`config.mk`:
```
export PLATFORM = asap7
export DESIGN_NAME = addsub_acc_ctrl
export DESIGN_NICKNAME = d
export VERILOG_FILES = /design/src/rtl/addsub_acc_ctrl.sv
export SDC_FILE = /design/constraint.sdc
export NUM_CORES = 1
export LEC_CHECK = 0
export ABC_CLOCK_PERIOD_IN_PS = 300
export BUFFER_PORTS_ARGS = -buffer_cell BUFx3_ASAP7_75t_R
export CORE_MARGIN = 0.75
export CORE_UTILIZATION = 35
export CORNER = TC
export DETAILED_ROUTE_END_ITERATION = 8
export SLEW_MARGIN = 30
export SYNTH_ARGS = -nofsm -noshare
export SYNTH_HDL_FRONTEND = slang
export SYNTH_SLANG_ARGS = --single-unit
```
`constraint.sdc`:
```
# times in ps, capacitances in fF
create_clock -name clk -period 300 [get_ports clk]
set_input_delay 30 -clock clk [delete_from_list [all_inputs] [get_ports clk]]
set_output_delay 30 -clock clk [all_outputs]
set_load 0.5 [all_outputs]
```
`src/rtl/addsub_acc_ctrl.sv`:
```
// Command sequencer and accumulator around an external 4-bit add/subtract datapath.
// Accepts one LOAD/ADD/SUB/CLEAR command at a time and returns a flagged result.
module addsub_acc_ctrl (
  input  logic       clk,
  input  logic       rst,
  input  logic       cmd_valid,
  output logic       cmd_ready,
  input  logic [1:0] cmd_op,
  input  logic [3:0] cmd_data,
  output logic [3:0] as_a,
  output logic [3:0] as_b,
  output logic       as_mode,
  input  logic [3:0] as_sum,
  input  logic       as_cout,
  output logic       res_valid,
  input  logic       res_ready,
  output logic [3:0] res_data,
  output logic       res_cout,
  output logic       res_zero,
  output logic       res_ovf,
  output logic [3:0] acc_out,
  output logic [1:0] dbg_state_o
);

  localparam logic [1:0] IDLE = 2'd0;
  localparam logic [1:0] EXEC = 2'd1;
  localparam logic [1:0] HOLD = 2'd2;

  localparam logic [1:0] OP_LOAD  = 2'b00;
  localparam logic [1:0] OP_ADD   = 2'b01;
  localparam logic [1:0] OP_SUB   = 2'b10;

  // Handshakes: a command transfers on the rising edge where cmd_valid && cmd_ready;
  // a result transfers on the rising edge where res_valid && res_ready.
  logic [1:0] state_q, state_d;
  logic [1:0] op_q;
  logic [3:0] data_q;
  logic [3:0] acc_q;
  logic [3:0] rdata_q;
  logic       rcout_q, rzero_q, rovf_q;
  logic       ovf_d, cout_d;

  always_comb begin
    as_a    = 4'd0;
    as_b    = 4'd0;
    as_mode = 1'b0;
    ovf_d   = 1'b0;
    cout_d  = 1'b0;
    if (state_q == EXEC) begin
      case (op_q)
        OP_ADD: begin
          as_a   = acc_q;
          as_b   = data_q;
          cout_d = as_cout;
          ovf_d  = (acc_q[3] == data_q[3]) && (as_sum[3] != acc_q[3]);
        end
        OP_SUB: begin
          as_a    = acc_q;
          as_b    = data_q;
          as_mode = 1'b1;
          cout_d  = as_cout;
          ovf_d   = (acc_q[3] != data_q[3]) && (as_sum[3] != acc_q[3]);
        end
        OP_LOAD: as_b = data_q;
        default: ;
      endcase
    end
  end

  always_comb begin
    state_d = state_q;
    case (state_q)
      IDLE:    if (cmd_valid) state_d = EXEC;
      EXEC:    state_d = HOLD;
      HOLD:    if (res_ready) state_d = IDLE;
      default: state_d = IDLE;
    endcase
  end

  always_ff @(posedge clk or posedge rst) begin
    if (rst) begin
      state_q <= IDLE;
      op_q    <= 2'd0;
      data_q  <= 4'd0;
      acc_q   <= 4'd0;
      rdata_q <= 4'd0;
      rcout_q <= 1'b0;
      rzero_q <= 1'b0;
      rovf_q  <= 1'b0;
    end else begin
      state_q <= state_d;
      if (state_q == IDLE && cmd_valid) begin
        op_q   <= cmd_op;
        data_q <= cmd_data;
      end
      if (state_q == EXEC) begin
        acc_q   <= as_sum;
        rdata_q <= as_sum;
        rcout_q <= cout_d;
        rzero_q <= (as_sum == 4'd0);
        rovf_q  <= ovf_d;
      end
    end
  end

  // Held low during reset so nothing is accepted while the block is being cleared.
  assign cmd_ready   = (state_q == IDLE) && !rst;
  assign res_valid   = (state_q == HOLD);
  assign res_data    = rdata_q;
  assign res_cout    = rcout_q;
  assign res_zero    = rzero_q;
  assign res_ovf     = rovf_q;
  assign acc_out     = acc_q;
  assign dbg_state_o = state_q;

endmodule

```
`asap7_excerpts/config.mk`:
```
# Some lines of asap7/config.mk
# A value set with ?= is a default, which the design's own settings replace.
export DONT_USE_CELLS          = *x1p*_ASAP7* *xp*_ASAP7*
export DONT_USE_CELLS          += SDF* ICG*
export IO_PLACER_H             ?= M4
export IO_PLACER_V             ?= M5
export PLACE_DENSITY ?= 0.60
export MIN_ROUTING_LAYER       ?= M2
export MIN_CLK_ROUTING_LAYER   ?= M4
export MAX_ROUTING_LAYER       ?= M7
```
`asap7_excerpts/tech.lef`:
```
# Some lines of asap7/lef/asap7_tech_1x_201209.lef
LAYER M1
  TYPE ROUTING ;
  DIRECTION VERTICAL ;
  PITCH 0.036 ;
  WIDTH 0.018 ;
END M1
LAYER M2
  TYPE ROUTING ;
  DIRECTION HORIZONTAL ;
  WIDTH 0.018 ;
  PITCH 0.045 0.036 ;
END M2
LAYER M3
  TYPE ROUTING ;
  DIRECTION VERTICAL ;
  PITCH 0.036 ;
  WIDTH 0.018 ;
END M3
LAYER M4
  TYPE ROUTING ;
  DIRECTION HORIZONTAL ;
  PITCH 0.048 ;
  WIDTH 0.024 ;
END M4
LAYER M5
  TYPE ROUTING ;
  DIRECTION VERTICAL ;
  PITCH 0.048 ;
  WIDTH 0.024 ;
END M5
LAYER M6
  TYPE ROUTING ;
  DIRECTION HORIZONTAL ;
  PITCH 0.064 ;
  WIDTH 0.032 ;
END M6
LAYER M7
  TYPE ROUTING ;
  DIRECTION VERTICAL ;
  PITCH 0.064 ;
  WIDTH 0.032 ;
  TYPE ROUTING ;
  DIRECTION VERTICAL ;
END M7
# Some lines of asap7/lef/asap7sc7p5t_28_R_1x_220121a.lef
SITE asap7sc7p5t
  CLASS CORE ;
  SIZE 0.054 BY 0.270 ;
END asap7sc7p5t
```
`asap7_excerpts/setRC.tcl`:
```
# Some lines of asap7/setRC.tcl
# Resistance in kohm and capacitance in fF, per um of wire. Final timing uses extracted values instead.
set_layer_rc -layer M2 -resistance 4.62311E-02 -capacitance 1.84542E-01
set_layer_rc -layer M3 -resistance 3.63251E-02 -capacitance 1.53955E-01
set_layer_rc -layer M4 -resistance 2.03083E-02 -capacitance 1.89434E-01
set_layer_rc -layer M5 -resistance 1.93005E-02 -capacitance 1.71593E-01
set_layer_rc -layer M6 -resistance 1.18619E-02 -capacitance 1.76146E-01
set_layer_rc -layer M7 -resistance 1.25311E-02 -capacitance 1.47030E-01
set_wire_rc -signal -resistance 3.23151E-02 -capacitance 1.73323E-01
set_wire_rc -clock -resistance 5.13971E-02 -capacitance 1.44549E-01
```
`asap7_excerpts/cells.lib`:
```
/* An excerpt, not the whole library; the values are those that the flow read. It holds, for a
   selection of cell families, the type with the most instances after synthesis of run 1. It also
   covers part of the worst setup path after layout of run 1. Delay tables are given for some arcs
   of that path. All files have the units and conditions of the first. Other cells, attributes and
   tables are omitted. */
/* asap7/lib/NLDM/asap7sc7p5t_INVBUF_RVT_TT_nldm_220122.lib.gz */
library (asap7sc7p5t_INVBUF_RVT_TT_nldm_211120) {
  delay_model : table_lookup;
  capacitive_load_unit (1,ff);
  leakage_power_unit : "1pW";
  time_unit : "1ps";
  voltage_unit : "1V";
  nom_temperature : 25;
  nom_voltage : 0.7;
  operating_conditions (PVT_0P7V_25C) {
    process : 1;
    temperature : 25;
    voltage : 0.7;
  }
  lu_table_template (delay_template_7x7_x1) {
    variable_1 : input_net_transition;
    variable_2 : total_output_net_capacitance;
  }
  cell (INVx1_ASAP7_75t_R) {
    area : 0.04374;
    leakage_power () {
      value : 51.1588;
    }
    pin (Y) {
      direction : output;
      function : "!A";
      max_capacitance : 46.08;
    }
    pin (A) {
      direction : input;
      capacitance : 0.619928;
    }
  }
  cell (INVx6_ASAP7_75t_R) {
    area : 0.11664;
    pin (Y) {
      direction : output;
      function : "!A";
      max_capacitance : 368.64;
      timing () {
        related_pin : "A";
        timing_sense : negative_unate;
        timing_type : combinational;
        cell_fall (delay_template_7x7_x1) {
          index_1 ("5, 10, 20, 40, 80, 160, 320");
          index_2 ("5.76, 11.52, 23.04, 46.08, 92.16, 184.32, 368.64");
          values ( \
            "6.6843, 9.92282, 16.2554, 28.8826, 54.0711, 104.526, 205.375", \
            "8.46173, 11.5982, 17.9312, 30.5643, 55.7581, 106.135, 207.023", \
            "11.0052, 15.1071, 21.6128, 34.2752, 59.5008, 109.804, 210.66", \
            "14.5077, 20.0682, 28.299, 41.3282, 66.5371, 116.792, 217.374", \
            "19.0219, 26.751, 38.0966, 54.836, 80.3977, 130.392, 231.218", \
            "24.7589, 35.352, 51.2508, 74.3376, 107.909, 159.388, 259.475", \
            "31.5332, 46.1152, 68.1366, 100.01, 146.348, 214.038, 318.306" \
          );
        }
      }
    }
    pin (A) {
      direction : input;
      capacitance : 3.48244;
    }
  }
}
/* asap7/lib/NLDM/asap7sc7p5t_OA_RVT_TT_nldm_211120.lib.gz */
library (asap7sc7p5t_OA_RVT_TT_nldm_211120) {
  cell (OA21x2_ASAP7_75t_R) {
    area : 0.10206;
    leakage_power () {
      value : 177.822;
    }
    pin (Y) {
      direction : output;
      function : "(A1 * B) + (A2 * B)";
      max_capacitance : 92.16;
    }
    pin (A1) {
      direction : input;
      capacitance : 0.554684;
    }
    pin (A2) {
      direction : input;
      capacitance : 0.584891;
    }
    pin (B) {
      direction : input;
      capacitance : 0.572654;
    }
  }
}
/* asap7/lib/NLDM/asap7sc7p5t_SEQ_RVT_TT_nldm_220123.lib */
library (asap7sc7p5t_SEQ_RVT_TT_nldm_220123) {
  cell (DFFASRHQNx1_ASAP7_75t_R) {
    area : 0.37908;
    leakage_power () {
      value : 288.555;
    }
    pin (QN) {
      direction : output;
      function : "IQN";
      max_capacitance : 46.08;
    }
    pin (CLK) {
      direction : input;
      capacitance : 0.462899;
    }
    pin (D) {
      direction : input;
      capacitance : 0.561679;
    }
    pin (RESETN) {
      direction : input;
      capacitance : 0.73979;
    }
    pin (SETN) {
      direction : input;
      capacitance : 1.07945;
    }
    ff (IQN,IQNN) {
      clear : "!SETN";
      clocked_on : "CLK";
      next_state : "!D";
      preset : "!RESETN";
    }
  }
}
/* asap7/lib/NLDM/asap7sc7p5t_SIMPLE_RVT_TT_nldm_211120.lib.gz */
library (asap7sc7p5t_SIMPLE_RVT_TT_nldm_211120) {
  lu_table_template (delay_template_7x7_x1) {
    variable_1 : input_net_transition;
    variable_2 : total_output_net_capacitance;
  }
  cell (NAND2x1_ASAP7_75t_R) {
    area : 0.08748;
    pin (Y) {
      direction : output;
      function : "(!A) + (!B)";
      max_capacitance : 46.08;
      timing () {
        related_pin : "A";
        timing_sense : negative_unate;
        timing_type : combinational;
        cell_rise (delay_template_7x7_x1) {
          index_1 ("5, 10, 20, 40, 80, 160, 320");
          index_2 ("0.72, 1.44, 2.88, 5.76, 11.52, 23.04, 46.08");
          values ( \
            "10.3771, 13.3413, 19.1228, 30.5845, 53.379, 98.8811, 189.833", \
            "12.0925, 15.154, 20.9162, 32.3863, 55.2153, 100.62, 191.583", \
            "15.7507, 18.7545, 24.5881, 36.0576, 58.8838, 104.254, 195.214", \
            "21.3315, 25.3203, 32.1452, 43.7216, 66.2966, 111.945, 202.613", \
            "29.1912, 34.8475, 43.9521, 58.3469, 81.6269, 126.7, 217.199", \
            "40.4332, 48.1528, 60.5689, 80.4883, 110.823, 157.212, 247.532", \
            "57.4361, 67.6185, 84.5849, 111.54, 153.242, 214.379, 309.309" \
          );
        }
      }
    }
    pin (A) {
      direction : input;
      capacitance : 0.990183;
    }
    pin (B) {
      direction : input;
      capacitance : 0.990331;
    }
  }
  cell (NOR2x1_ASAP7_75t_R) {
    area : 0.08748;
    leakage_power () {
      value : 82.0628;
    }
    pin (Y) {
      direction : output;
      function : "(!A * !B)";
      max_capacitance : 46.08;
      timing () {
        related_pin : "B";
        timing_sense : negative_unate;
        timing_type : combinational;
        cell_fall (delay_template_7x7_x1) {
          index_1 ("5, 10, 20, 40, 80, 160, 320");
          index_2 ("0.72, 1.44, 2.88, 5.76, 11.52, 23.04, 46.08");
          values ( \
            "7.43746, 9.9339, 14.7059, 24.0768, 42.7838, 80.1094, 154.764", \
            "9.06089, 11.5417, 16.4448, 25.7787, 44.5342, 81.8424, 156.466", \
            "11.6821, 14.8341, 19.867, 29.299, 48.0189, 85.2409, 159.968", \
            "15.2783, 19.5744, 26.2043, 36.3938, 55.0684, 92.5107, 166.811", \
            "20.1884, 25.9605, 35.1044, 48.7026, 69.7167, 107.044, 181.205", \
            "26.9752, 34.8514, 47.2917, 66.0905, 94.0984, 135.964, 210.14", \
            "36.3657, 47.0843, 63.6853, 89.4632, 127.108, 184.665, 268.804" \
          );
        }
      }
    }
    pin (A) {
      direction : input;
      capacitance : 1.00136;
    }
    pin (B) {
      direction : input;
      capacitance : 1.01718;
    }
  }
}
```
# Word-level counts from Yosys, hierarchy flattened
# Index checks and enable logic that the tools add are counted.
# classes
n_eq_ne	9
muxes	11
reduce_logical	11
# ops
op	count
4-bit two-way mux	4
2-bit one-hot mux with 3 select lines	1
2-bit by 1-bit equality test with 1-bit output, second input constant	2
2-bit equality test, second input constant	2
1-bit logical AND	4
2-bit zero test	2
4-bit zero test	1
2-bit two-way mux	2
1-bit two-way mux	3
3-bit OR reduction	1
1-bit != test	2
2-bit by 1-bit != test with 1-bit output, second input constant	1
2-bit != test, second input constant	1
1-bit one-hot mux with 2 select lines	1
2-bit AND reduction	1
2-bit OR reduction	1
1-bit equality test	1
1-bit zero test	1
# word_totals
regBits	15
output_inout_bits	24

# Longest topological paths before layout
# Gate-level depths: netlist of run 1.
# logic_depth
depth_word	4
ltp_mapped	6
mapped_depth_nobuf	4

# Least setup slack after synthesis of run 1
# No wires, ideal clock.
# synth_timing
path_type	reg-to-reg
from	register op_q[0]
to	register rcout_q, in the netlist res_cout
setup_ps	27.7
t_arrival_ps	177.1
required_ps	272.3
slack_ps	95.1
path_stages_with_launch	4
path_buffers	0
period_less_slack_ps	204.9
cell_sequence	DFFASRHQNx1 XNOR2x2 OR3x1 OAI22x1
# synth_via
elab_chain_cells	3
elab_cells_between_ends	4
# synth_lines
item	line	rtl
from (decl)	36	logic [1:0] op_q;
from (signal assigned)	93	op_q <= cmd_op;
2-bit equality test / 2-bit by 1-bit equality test with 1-bit output (equally long branches)	50	case (op_q)
2-bit OR reduction (no source line) *	--	
1-bit two-way mux *	50	
to (signal assigned)	99	rcout_q <= cout_d;
to (decl)	40	logic rcout_q, rzero_q, rovf_q;
# Every way passes the cells marked *; elsewhere a longest branch is shown, timed or not.
# A chain may end at the register's enable or synchronous reset.

# Worst setup path in the final report of run 1
# layout_timing
from	register state_q[0], in the netlist dbg_state_o[0]
to	output as_b[3]
# layout_via
elab_chain_cells	2
# layout_lines
item	line	rtl
from (decl)	35	logic [1:0] state_q, state_d;
from (signal assigned)	91	state_q <= state_d;
2-bit by 1-bit equality test with 1-bit output	49	if (state_q == EXEC) begin
4-bit two-way mux	49	
to (decl)	11	output logic [3:0] as_b,
# No other way between the ends.

# Cells and area after synthesis of run 1, for the excerpt's cell types
# synth_cells_by_type
cell_type	count	total_area_um2
DFFASRHQNx1	15	5.686
INVx1	14	0.612
OA21x2	10	1.021
NOR2x1	8	0.700
NAND2x1	5	0.437
INVx6	1	0.117
other types (17)	32	3.339
all cells	85	11.912

# Worst setup path after layout of run 1, arc by arc
# Extracted parasitics: loads include the wires, and delays are computed at the effective capacitance, not at the whole load.
# layout_path_start
path_type	reg-to-output
launch_clk_at_ps	41.5
# layout_path_arcs
cell_type	arc	edge_in_out	wire_delay_in_ps	in_slew_ps	load_cap_fF	arc_delay_ps	t_out_ps
DFFASRHQNx1	CLK to QN	rise to rise	0.0	25.8	8.26	95.9	137.4
INVx6	A to Y	rise to fall	1.1	87.4	3.46	16.3	154.7
NAND2x1	A to Y	fall to rise	0.1	19.5	2.21	21.6	176.5
AO21x1	B to Y	rise to rise	0.2	34.1	4.82	37.7	214.5
NOR2x1	B to Y	rise to fall	0.7	48.2	0.74	16.4	231.5
BUFx3	A to Y	fall to fall	0.1	18.2	0.65	20.1	251.7
# layout_path_end
t_arrival_ps	251.8
required_ps	270.0
slack_ps	18.2

==> results of run 1 <==
[state kept, by name (all words and copies together) (netlist names)]
register and cells:
data_q 4, op_q 2, dbg_state_o 2, res_ovf 1
res_zero 1, res_data 4, res_cout 1
[per-stage QoR]
stage          setup WS [ps]  std cells  hold slack, ps  util, %
5_1_grt                 5.96        178           0.531     51.5
3_5_place_dp            59.4        174            51.2     50.6
3_3_place_gp            63.2        174            51.6     50.6
6_report                18.2        178            2.45     51.5
4_1_cts                 15.2        178            1.03     51.5
2_1_floorplan           95.1         99            34.3        -
[power groups by stage]
stage / Combinational, W / Clock, W / Sequential (W)
2_1_floorplan: 0.000122 / 0 / 0.000118
3_3_place_gp: 0.000166 / 0 / 0.000124
3_5_place_dp: 0.000167 / 0 / 0.000125
4_1_cts: 0.000167 / 0.0000326 / 0.000123
5_1_grt: 0.000175 / 0.0000345 / 0.000125
6_report: 0.000165 / 0.0000318 / 0.000123
[layer usage]
layer  wire (microns)  vias to the layer above
M7                  0                        -
M2                 91                      439
M5                  8                        0
M3                103                       43
M6                  0                        0
M1                  -                      349
M4                 23                       12
[path summary, 6_finish.rpt]
| path | endpoint | depth (start not counted) |
|---|---|---|
| hold / removal | res_cout | 3 |
| min in group asynchronous | dbg_state_o[1] | 3 |
| setup reg to reg | op_q[1] | 4 |
| setup / recovery | as_b[3] | 5 |
| hold reg to reg | res_cout | 1 |
| max in group asynchronous | res_cout | 3 |
[kinds of logic after synthesis]
| kind of cell | count (synthesis) |
|---|---|
| AOI/OAI and AO/OA | 16 |
| DFF | 15 |
| buffers and inverters | 22 |
| other | 1 |
| and+or+nand+nor | 28 |
| xor gates and xnor gates | 3 |
[worst max-delay path: cells and delay by family, from the launching register on]
| kind | cells | cell delay (ps) |
|---|---|---|
| and+or+nand+nor | 2 | 38 |
| AOI/OAI and AO/OA | 1 | 38 |
| buffers and inverters | 2 | 36 |
| DFF | 1 | 96 |
[cells in the mapped netlist, types with 2 or more instances]
library cell	number	area (sq um)
AND3x1	3	0.262
AO21x1	3	0.262
BUFx2	4	0.292
BUFx6f	2	0.292
DFFASRHQNx1	15	5.69
INVx1	14	0.612
NAND2x1	5	0.437
NOR2x1	8	0.700
OA21x2	10	1.02
OR2x2	2	0.175
OR3x1	6	0.525
XNOR2x2	2	0.321
[final cells by class]
type	count	area, sq um
clock buffers	4	0.292
fillers	189	15.9
inverters	16	0.816
multi-input cells	47	4.78
flip-flops and latches	15	5.69
well taps	42	1.22
tie cells	15	0.656
repair buffers	39	3.41
==> results by group, run 1 <==
Synthesis
  • Mean Syn Cell Area: roughly 0.14 sq um
  • Primary FF master, synth: DFFASRHQNx1
  • Register area share after synthesis: 47.7%
  • Yosys cell types: 23
  • Cells after Synth: 85
  • Syn Std Cell Area: 11.9 sq um
  • Async S/R FF share, synth: 100%
  • Synth Register Bits: 15
  • Yosys warning total: 1
  • Simple-Gate Fraction of Synth Area: around 22%
  • Main combinational cell family by area after synthesis: simple AND/OR/NAND/NOR gates
  • Post-synthesis compound-gate area fraction: around 14%
  • XOR/XNOR Fraction of Synth Area: 4.04%
  • Post-synthesis adder-cell area fraction: 0%

Placed design
  • Post-placement cell area: 16.6 sq um
  • RePlAce Congestion: 0.474
  • PortBufs: 38
  • Hpwl dp: roughly 190 microns

Job
  • Number of max-cap violations: 0

STA
  • Final min period: 282 ps
  • Count of final hold-check violations: 0
  • Count of final max-slew check failures: 0
  • Layout Skew: 3.31 ps
  • Setup violations, final: 0
  • Crit share post-route: 93.9%
  • Setup TNS: 0 ps
  • Slew HR: about 73%
  • F_max: 3550 MHz
  • Tightest Pin Transition: 87.4 ps
  • RSZ-0062 raised after global routing: false

Final layout
  • N_diodes: 0
  • Leading cell type in the layout, fill and taps excluded: BUFx3
  • Share of cells above drive strength 1: 46.3%
  • Nets: 152
  • Commonest non-fill, non-tap cells in the layout: BUFx3 (39), DFFASRHQNx1 (15), TIEHIx1 (15)
  • Final Cell Area: about 17 sq um
  • Area Overhead vs Synth: 41.6%

Setup path
  • Worst Setup Start Kind: register
  • Data required, critical path: 270 ps
  • Crit path from: dbg_state_o[0]
  • CP arrival: about 250 ps
  • CP max stage cell: DFFASRHQNx1
  • Crit Path Max Fanout: 8
  • Crit path largest cell delay: 96 ps
  • Crit path kind: reg -> out
  • Worst Setup End Kind: output pin
  • FF-to-FF Start: dbg_state_o[0]
  • R2r setup slk: 57 ps
  • Worst-path cell chain: INVx6 > NAND2x1 > AO21x1 > NOR2x1 > BUFx3

Routing
  • Total Wirelength: 226 microns
  • TritonRoute pass-1 iters: 3
  • Remaining antenna violation count: 0
  • Total number of vias: 843
  • Wire per inst: 1.27 microns
  • Vias per cell: between 4 and 5
  • Drt initial violations: 17
  • Drt drc: 0

CTS
  • CTS sink cnt: 15
  • CTS hold repair buffers: 0
  • Total CTS buffers: 3
  • Root buf cell: BUFx2
  • Clock Latency Late Sink: approximately 42 ps
  • Setup bufs post-CTS: 0
  • CTS tree: done
  • Reg clk slew, reported paths: 26 ps
  • H-Tree Level Count: 1
  • CTS Buffer Depth: 2
  • Cts repair resizes: 0

Power
  • Clock power share: 10.0%
  • P_sw: 0.000112 W
  • Static Leak: 12.9 nW
  • Register share of total power: 38.4%
  • Tot Pwr: 0.000319 W
  • Pwr/cell area: around 19,000 mW/mm^2
  • Int Pwr: between 0.0002 and 0.00025 W
  • Combinational share of power: between 50 and 60%
  • Worst ir drop on vdd: 8610 uV
  • Switching part of the total: 35.0%

Floorplanning
  • Initial Util: between 30% and 40%
  • Die H: ~7.3 microns
  • Row Count: 21
  • # IOs: 39
  • Die W: roughly 7.3 microns
  • Die ar.: 53.8 sq um
  • Core footprint: about 33 sq um

Global routing
  • GR Layer Usage M2: 11.9%
  • First-pass GRT wire length: around 350 microns
  • M4 global-route usage: under 10%
  • Gr busiest metal: M2
  • GRT Residual Overflow: 0
  • Largest net degree at the start of global routing: 17
  • Vias in the first global route: 835
  • M3 usage: 10.9%
  • GRT Total Usage: 5.53%

Worst hold path
  • Hold crit path type: in -> reg
  • Hold Path Origin: as_cout

Run status
  • Status: finished clean
(Power assumes the default switching activity.)
==> run 2, diff against run 1 <==
Settings changed: REMOVE_ABC_BUFFERS set to 1.
==> run 2 against run 1 <==
  * Clock power rose by 39%
  * Die area stayed put
  * Clock skew increased by 0.29 ps
  * Non-clock buffer count grew 3
  * Largest power group unchanged
  * First-iteration DRC count is 47% lower
  * Sequential share of layout area down 0.68 points
  * Global-route usage is essentially flat
  * Critical endpoint unchanged
  * Register-to-register slack about the same
==> results by group, run 2 (synthesis gave the netlist of run 1 again) <==
STA
  • Final min period: 285 ps (was 282 ps)
  • Setup TNS: 0 ps (unchanged)
  • Tightest Pin Transition: 86.0 ps (was 87.4 ps)
  • RSZ-0062 raised after global routing: false (unchanged)
  • Count of final max-slew check failures: 0 (unchanged)
  • F_max: 3510 MHz (was 3550 MHz)
  • Crit share post-route: 94.9% (was 93.9%)
  • Setup violations, final: 0 (unchanged)
  • Layout Skew: 3.60 ps (was 3.31 ps)
  • Count of final hold-check violations: 0 (unchanged)
  • Slew HR: 73.1% (was 72.7%)

CTS
  • CTS tree: done (unchanged)
  • Total CTS buffers: 3 (unchanged)
  • CTS sink cnt: 15 (unchanged)
  • Root buf cell: BUFx2 (unchanged)
  • Clock Latency Late Sink: 44 ps (was 42 ps)
  • Reg clk slew, reported paths: 29 ps (was 26 ps)
  • H-Tree Level Count: 1 (unchanged)
  • CTS Buffer Depth: 2 (unchanged)
  • Cts repair resizes: 0 (unchanged)

Placed design
  • Post-placement cell area: 16.6 sq um (unchanged)
  • RePlAce Congestion: 0.485 (was 0.474)
  • Hpwl dp: 187 microns (was 185 microns)
  • PortBufs: 38 (unchanged)
  • Placed cell count: 174 (unchanged)

Floorplanning
  • Die W: 7.33 microns (unchanged)
  • Die H: 7.33 microns (unchanged)
  • Die ar.: 53.8 sq um (unchanged)
  • Initial Util: 36.4% (unchanged)
  • Row Count: 21 (unchanged)
  • Core footprint: 32.8 sq um (unchanged)
  • # IOs: 39 (unchanged)

Power
  • Pwr/cell area: 19,300 mW/mm^2 (was 18,900 mW/mm^2)
  • Switching part of the total: 34.3% (was 35.0%)
  • Worst ir drop on vdd: 7770 uV (was 8610 uV)
  • Clock power share: 13.3% (was 10.0%)
  • Int Pwr: 0.000219 W (was 0.000207 W)
  • Tot Pwr: 0.000333 W (was 0.000319 W)
  • Combinational share of power: 49.9% (was 51.6%)
  • Register share of total power: 36.8% (was 38.4%)
  • P_sw: 0.000114 W (was 0.000112 W)
  • Static Leak: 13.4 nW (was 12.9 nW)

Routing
  • Drt initial violations: 9 (was 17)
  • Vias per cell: 4.98 (was 4.74)
  • Wire per inst: 1.28 microns (was 1.27 microns)
  • Total Wirelength: 231 microns (was 226 microns)
  • DR WL M3: 104 microns (was 103 microns)
  • TritonRoute pass-1 iters: 2 (was 3)
  • Remaining antenna violation count: 0 (unchanged)
  • Drt drc: 0 (unchanged)
  • M2 wire length: 91 microns (unchanged)
  • Total number of vias: 902 (was 843)
  • M4 wire len: 25 microns (was 23 microns)

Global routing
  • First-pass GRT wire length: 365 microns (was 354 microns)
  • Vias in the first global route: 875 (was 835)
  • GRT Total Usage: 5.55% (was 5.53%)
  • Largest net degree at the start of global routing: 17 (unchanged)
  • GRT Residual Overflow: 0 (unchanged)

Final layout
  • Nets: 155 (was 152)
  • Share of cells above drive strength 1: 47.5% (was 46.3%)
  • Leading cell type in the layout, fill and taps excluded: BUFx3 (unchanged)
  • Area Overhead vs Synth: 44.6% (was 41.6%)
  • Non-Filler Instances: 181 (was 178)
  • N_diodes: 0 (unchanged)
  • Commonest non-fill, non-tap cells in the layout: BUFx3 (39), DFFASRHQNx1 (15), TIEHIx1 (15) (unchanged)
  • Final Cell Area: 17.2 sq um (was 16.9 sq um)

Setup path
  • Crit Path Max Fanout: 8 (unchanged)
  • Crit path largest cell delay: 96 ps (about the same)
  • CP arrival: 255 ps (was 252 ps)
  • Data required, critical path: 270 ps (about the same)
  • CP max stage cell: DFFASRHQNx1 (unchanged)
  • Worst-path cell chain: INVx6 > NAND2x1 > AO21x1 > NOR2x1 > BUFx3 (unchanged)
  • Worst Setup End Kind: output pin (unchanged)
  • Worst Setup Start Kind: register (unchanged)
  • Crit path kind: reg -> out (unchanged)

Worst hold path
  • Hold crit path type: in -> async (was in -> reg)

Job
  • Number of max-cap violations: 0 (unchanged)

Run status
  • Status: finished clean (unchanged)
-- run 2: cell count changes in the layout (fill, tap and decap cells not counted) --
| cell | before | now |
|---|---|---|
| BUFx10 | 0 | 1 |
| BUFx2 | 4 | 6 |
-- run 2: layout make-up --
type	count	area (sq um)
Sequential cell	15	5.69
Fill cell	198	15.5
Tap cell	42	1.22
Timing Repair Buffer	42	3.63
Tie cell	15	0.656
Multi-Input combinational cell	47	4.78
Clock buffer	4	0.423
Inverter	16	0.816
-- run 2: worst max-delay path: cells and delay by family (launching register included) --
kind                   cells  cell delay [ps]
AND/OR/NAND/NOR            2               39
flip-flops                 1               96
AO/OA/AOI/OAI              1               38
buffers and inverters      2               36
-- run 2: timing repair --
| action | CTS | global route |
|---|---|---|
| hold buffers | 1 | 2 |
| setup buffers | 0 | 0 |
| hold endpoints to repair | 1 | 2 |
-- run 2: power groups by stage --
stage	registers [W]	logic (W)	clock network, W
final	0.000123	0.000166	0.0000442
after floorplan	0.000122	0.000104	0
after global placement	0.000124	0.000166	0
after CTS	0.000123	0.000168	0.0000445
after global routing	0.000125	0.000176	0.0000467
after detailed placement	0.000125	0.000167	0
-- run 2: metal layers --
layer / vias up / global-route usage (%) / part of all wire, %
M2: 472 / 11.9 / 39
M7: - / 0 / 0
M6: 0 / 0 / 0
M5: 0 / 2.21 / 3.9
M3: 61 / 10.7 / 45
M4: 14 / 2.60 / 11
M1: 355 / - / -
-- run 2: final timing paths --
kind                       cells past startpoint      startpoint  slack [ps]        endpoint
max reg2reg                                    4  dbg_state_o[0]          57         op_q[0]
min reg2reg                                    1        res_cout          56        res_cout
max                                            5  dbg_state_o[0]          15         as_b[3]
min in group clk                               2     cmd_data[1]           4       data_q[1]
min                                            3             rst           3  dbg_state_o[0]
max in group asynchronous                      3             rst         279        res_zero
-- run 2: stage by stage --
| stage | hold WS, ps | util, % | setup slack [ps] |
|---|---|---|---|
| 6_report | 2.62 | 52.6 | 15.3 |
| 5_1_grt | 2.32 | 52.6 | 0.877 |
| 4_1_cts | 1.50 | 52.1 | 13.1 |
| 3_5_place_dp | 51.5 | 50.6 | 60.5 |
| 3_3_place_gp | 51.6 | 50.6 | 62.9 |
| 2_1_floorplan | 34.3 | - | 73.5 |
==> run 3, diff against run 2 <==
Settings changed: ABC_CLOCK_PERIOD_IN_PS 300 to not set, CORE_ASPECT_RATIO set to 0.7.
==> run 3 against run 2 <==
  * Clock skew fell by 0.98 ps
  * Flip-flop and latch count unchanged
  * Cell area is 3.0% lower
  * Clock power fell by 28%
  * Via count decreased by 3.1%
  * Sequential share of layout area is 1.0 points higher
  * Worst hold slack gained 2.4 ps
  * Sequential power is essentially flat
  * Die area is 0.52% higher
==> results by group, run 3 (synthesis gave the netlist of run 1 again) <==
STA
  • Setup violations, final: 0 (unchanged)
  • Layout Skew: 2.62 ps (was 3.60 ps)
  • Worst hold slack: 5.01 ps (was 2.62 ps)
  • Count of final max-slew check failures: 0 (unchanged)
  • Crit share post-route: 94.1% (was 94.9%)
  • Final min period: 282 ps (was 285 ps)
  • Tightest Pin Transition: 87.1 ps (was 86.0 ps)
  • RSZ-0062 raised after global routing: false (unchanged)
  • Slew HR: 72.8% (was 73.1%)
  • Count of final hold-check violations: 0 (unchanged)
  • Setup TNS: 0 ps (unchanged)
  • F_max: 3540 MHz (was 3510 MHz)

Final layout
  • Nets: 153 (was 155)
  • Filler cell count: 189 (was 198)
  • Area Overhead vs Synth: 40.3% (was 44.6%)
  • N_diodes: 0 (unchanged)
  • Non-Filler Instances: 171 (was 181)
  • Leading cell type in the layout, fill and taps excluded: BUFx3 (unchanged)
  • Share of cells above drive strength 1: 46.7% (was 47.5%)
  • Commonest non-fill, non-tap cells in the layout: BUFx3 (39), DFFASRHQNx1 (15), TIEHIx1 (15) (unchanged)

Setup path
  • Worst path top cell family by delay: flip-flops (unchanged)
  • Crit path largest cell delay: 96 ps (about the same)
  • Buffers & Inverters on Critical Path: 2 (unchanged)
  • CP max stage cell: DFFASRHQNx1 (unchanged)
  • Worst-path cell chain: INVx6 > NAND2x1 > AO21x1 > NOR2x1 > BUFx3 (unchanged)
  • CP arrival: 252 ps (was 255 ps)
  • Crit Path Max Fanout: 8 (unchanged)
  • Worst Setup Start Kind: register (unchanged)
  • Worst Setup End Kind: output pin (unchanged)
  • Crit path kind: reg -> out (unchanged)
  • Data required, critical path: 270 ps (about the same)

CTS
  • CTS Buffer Depth: 2 (unchanged)
  • H-Tree Level Count: 1 (unchanged)
  • Setup bufs post-CTS: 0 (unchanged)
  • CTS sink cnt: 15 (unchanged)
  • CTS tree: done (unchanged)
  • Root buf cell: BUFx2 (unchanged)
  • Total CTS buffers: 3 (unchanged)
  • Clock Latency Late Sink: 42 ps (was 44 ps)
  • Reg clk slew, reported paths: 26 ps (was 29 ps)

Placed design
  • PortBufs: 38 (unchanged)
  • Hpwl dp: 192 microns (was 187 microns)
  • Placed cell count: 166 (was 174)
  • RePlAce Congestion: 0.502 (was 0.485)

Job
  • Number of max-cap violations: 0 (unchanged)

Floorplanning
  • Core footprint: 32.0 sq um (was 32.8 sq um)
  • Initial Util: 37.3% (was 36.4%)
  • Die H: 6.38 microns (was 7.33 microns)
  • # IOs: 39 (unchanged)
  • Row Count: 17 (was 21)
  • Die ar.: 54.1 sq um (was 53.8 sq um)
  • Die W: 8.47 microns (was 7.33 microns)

Routing
  • Total Wirelength: 229 microns (was 231 microns)
  • Drt initial violations: 12 (was 9)
  • Drt drc: 0 (unchanged)
  • DR WL M3: 102 microns (was 104 microns)
  • TritonRoute pass-1 iters: 2 (unchanged)
  • M4 wire len: 19 microns (was 25 microns)
  • Total number of vias: 874 (was 902)
  • Vias per cell: 5.11 (was 4.98)
  • Remaining antenna violation count: 0 (unchanged)
  • M2 wire length: 89 microns (was 91 microns)
  • Wire per inst: 1.34 microns (was 1.28 microns)

Power
  • Worst ir drop on vdd: 3430 uV (was 7770 uV)
  • Pwr/cell area: 19,200 mW/mm^2 (was 19,300 mW/mm^2)
  • Static Leak: 13.0 nW (was 13.4 nW)

Global routing
  • Largest net degree at the start of global routing: 16 (was 17)
  • First-pass GRT wire length: 377 microns (was 365 microns)
  • Vias in the first global route: 863 (was 875)
  • GRT Total Usage: 5.73% (was 5.55%)
  • GRT Residual Overflow: 0 (unchanged)

Run status
  • Status: finished clean (unchanged)

Worst hold path
  • Hold crit path type: in -> reg (was in -> async)
## run 3: cell types whose count changed in the layout (fill, tap and decap cells not counted), sizes merged
| cell | before | now |
|---|---|---|
| BUF | 46 | 44 |
## run 3: stage by stage
step           power [W]  instance area, sq um  util [%]  worst slack [ps]
3_3_place_gp    0.000292                  16.3      51.1              61.6
6_report        0.000320                  16.7      52.3              17.8
4_1_cts         0.000324                  16.7      52.3              14.6
3_5_place_dp    0.000292                  16.3      51.1              59.4
5_1_grt         0.000336                  16.7      52.3              5.16
2_1_floorplan   0.000226                  11.9         -              73.5
## run 3: worst register-to-register path, delay by kind of cell, from the launching register on
kind / cells / stage delay (ps)
flops: 1 / 96
buf+inv: 2 / 47
compound gates: 1 / 27
simple gates: 1 / 59
## run 3: report_power, final
group	internal [W]	leakage (nW)	switching [W]	total [W]
combinational	0.000100	10.0	0.0000655	0.000166
sequential	0.0000938	2.67	0.0000290	0.000123
clock	0.0000136	0.273	0.0000182	0.0000317
## run 3: layout make-up
cell class | instances | area (sq um) | share of cell area (%)
inverter | 16 | 0.816 | 4.89
multi-input combinational | 47 | 4.78 | 28.6
timing repair buffer | 40 | 3.48 | 20.9
clock buffer | 4 | 0.292 | 1.75
tap | 34 | 0.991 | 5.93
sequential | 15 | 5.69 | 34.0
tie | 15 | 0.656 | 3.93
## run 3: final timing paths
check | start | end | slack [ps] | cells after the start
worst max-delay path | dbg_state_o[0] | as_b[3] | 18 | 5
worst min-delay path | cmd_data[2] | data_q[2] | 5 | 2
worst max register to register | dbg_state_o[0] | op_q[1] | 58 | 4
worst min register to register | res_zero | res_zero | 55 | 1
max in group asynchronous | rst | res_data[1] | 271 | 3
min in group asynchronous | rst | data_q[2] | 10 | 3
## run 3: what timing repair did
item / CTS / global route
setup endpoints to repair: 0 / 0
hold endpoints to repair: 1 / 0
gates resized for setup: 0 / 0
hold buffers: 1 / 0
## run 3: per-layer routing
metal	track usage, %	vias up	share of wire (%)
M5	2.92	0	7.9
M7	0	-	0
M2	12.9	440	39
M6	0	0	0
M4	2.94	28	8.3
M1	-	351	-
M3	9.86	55	45
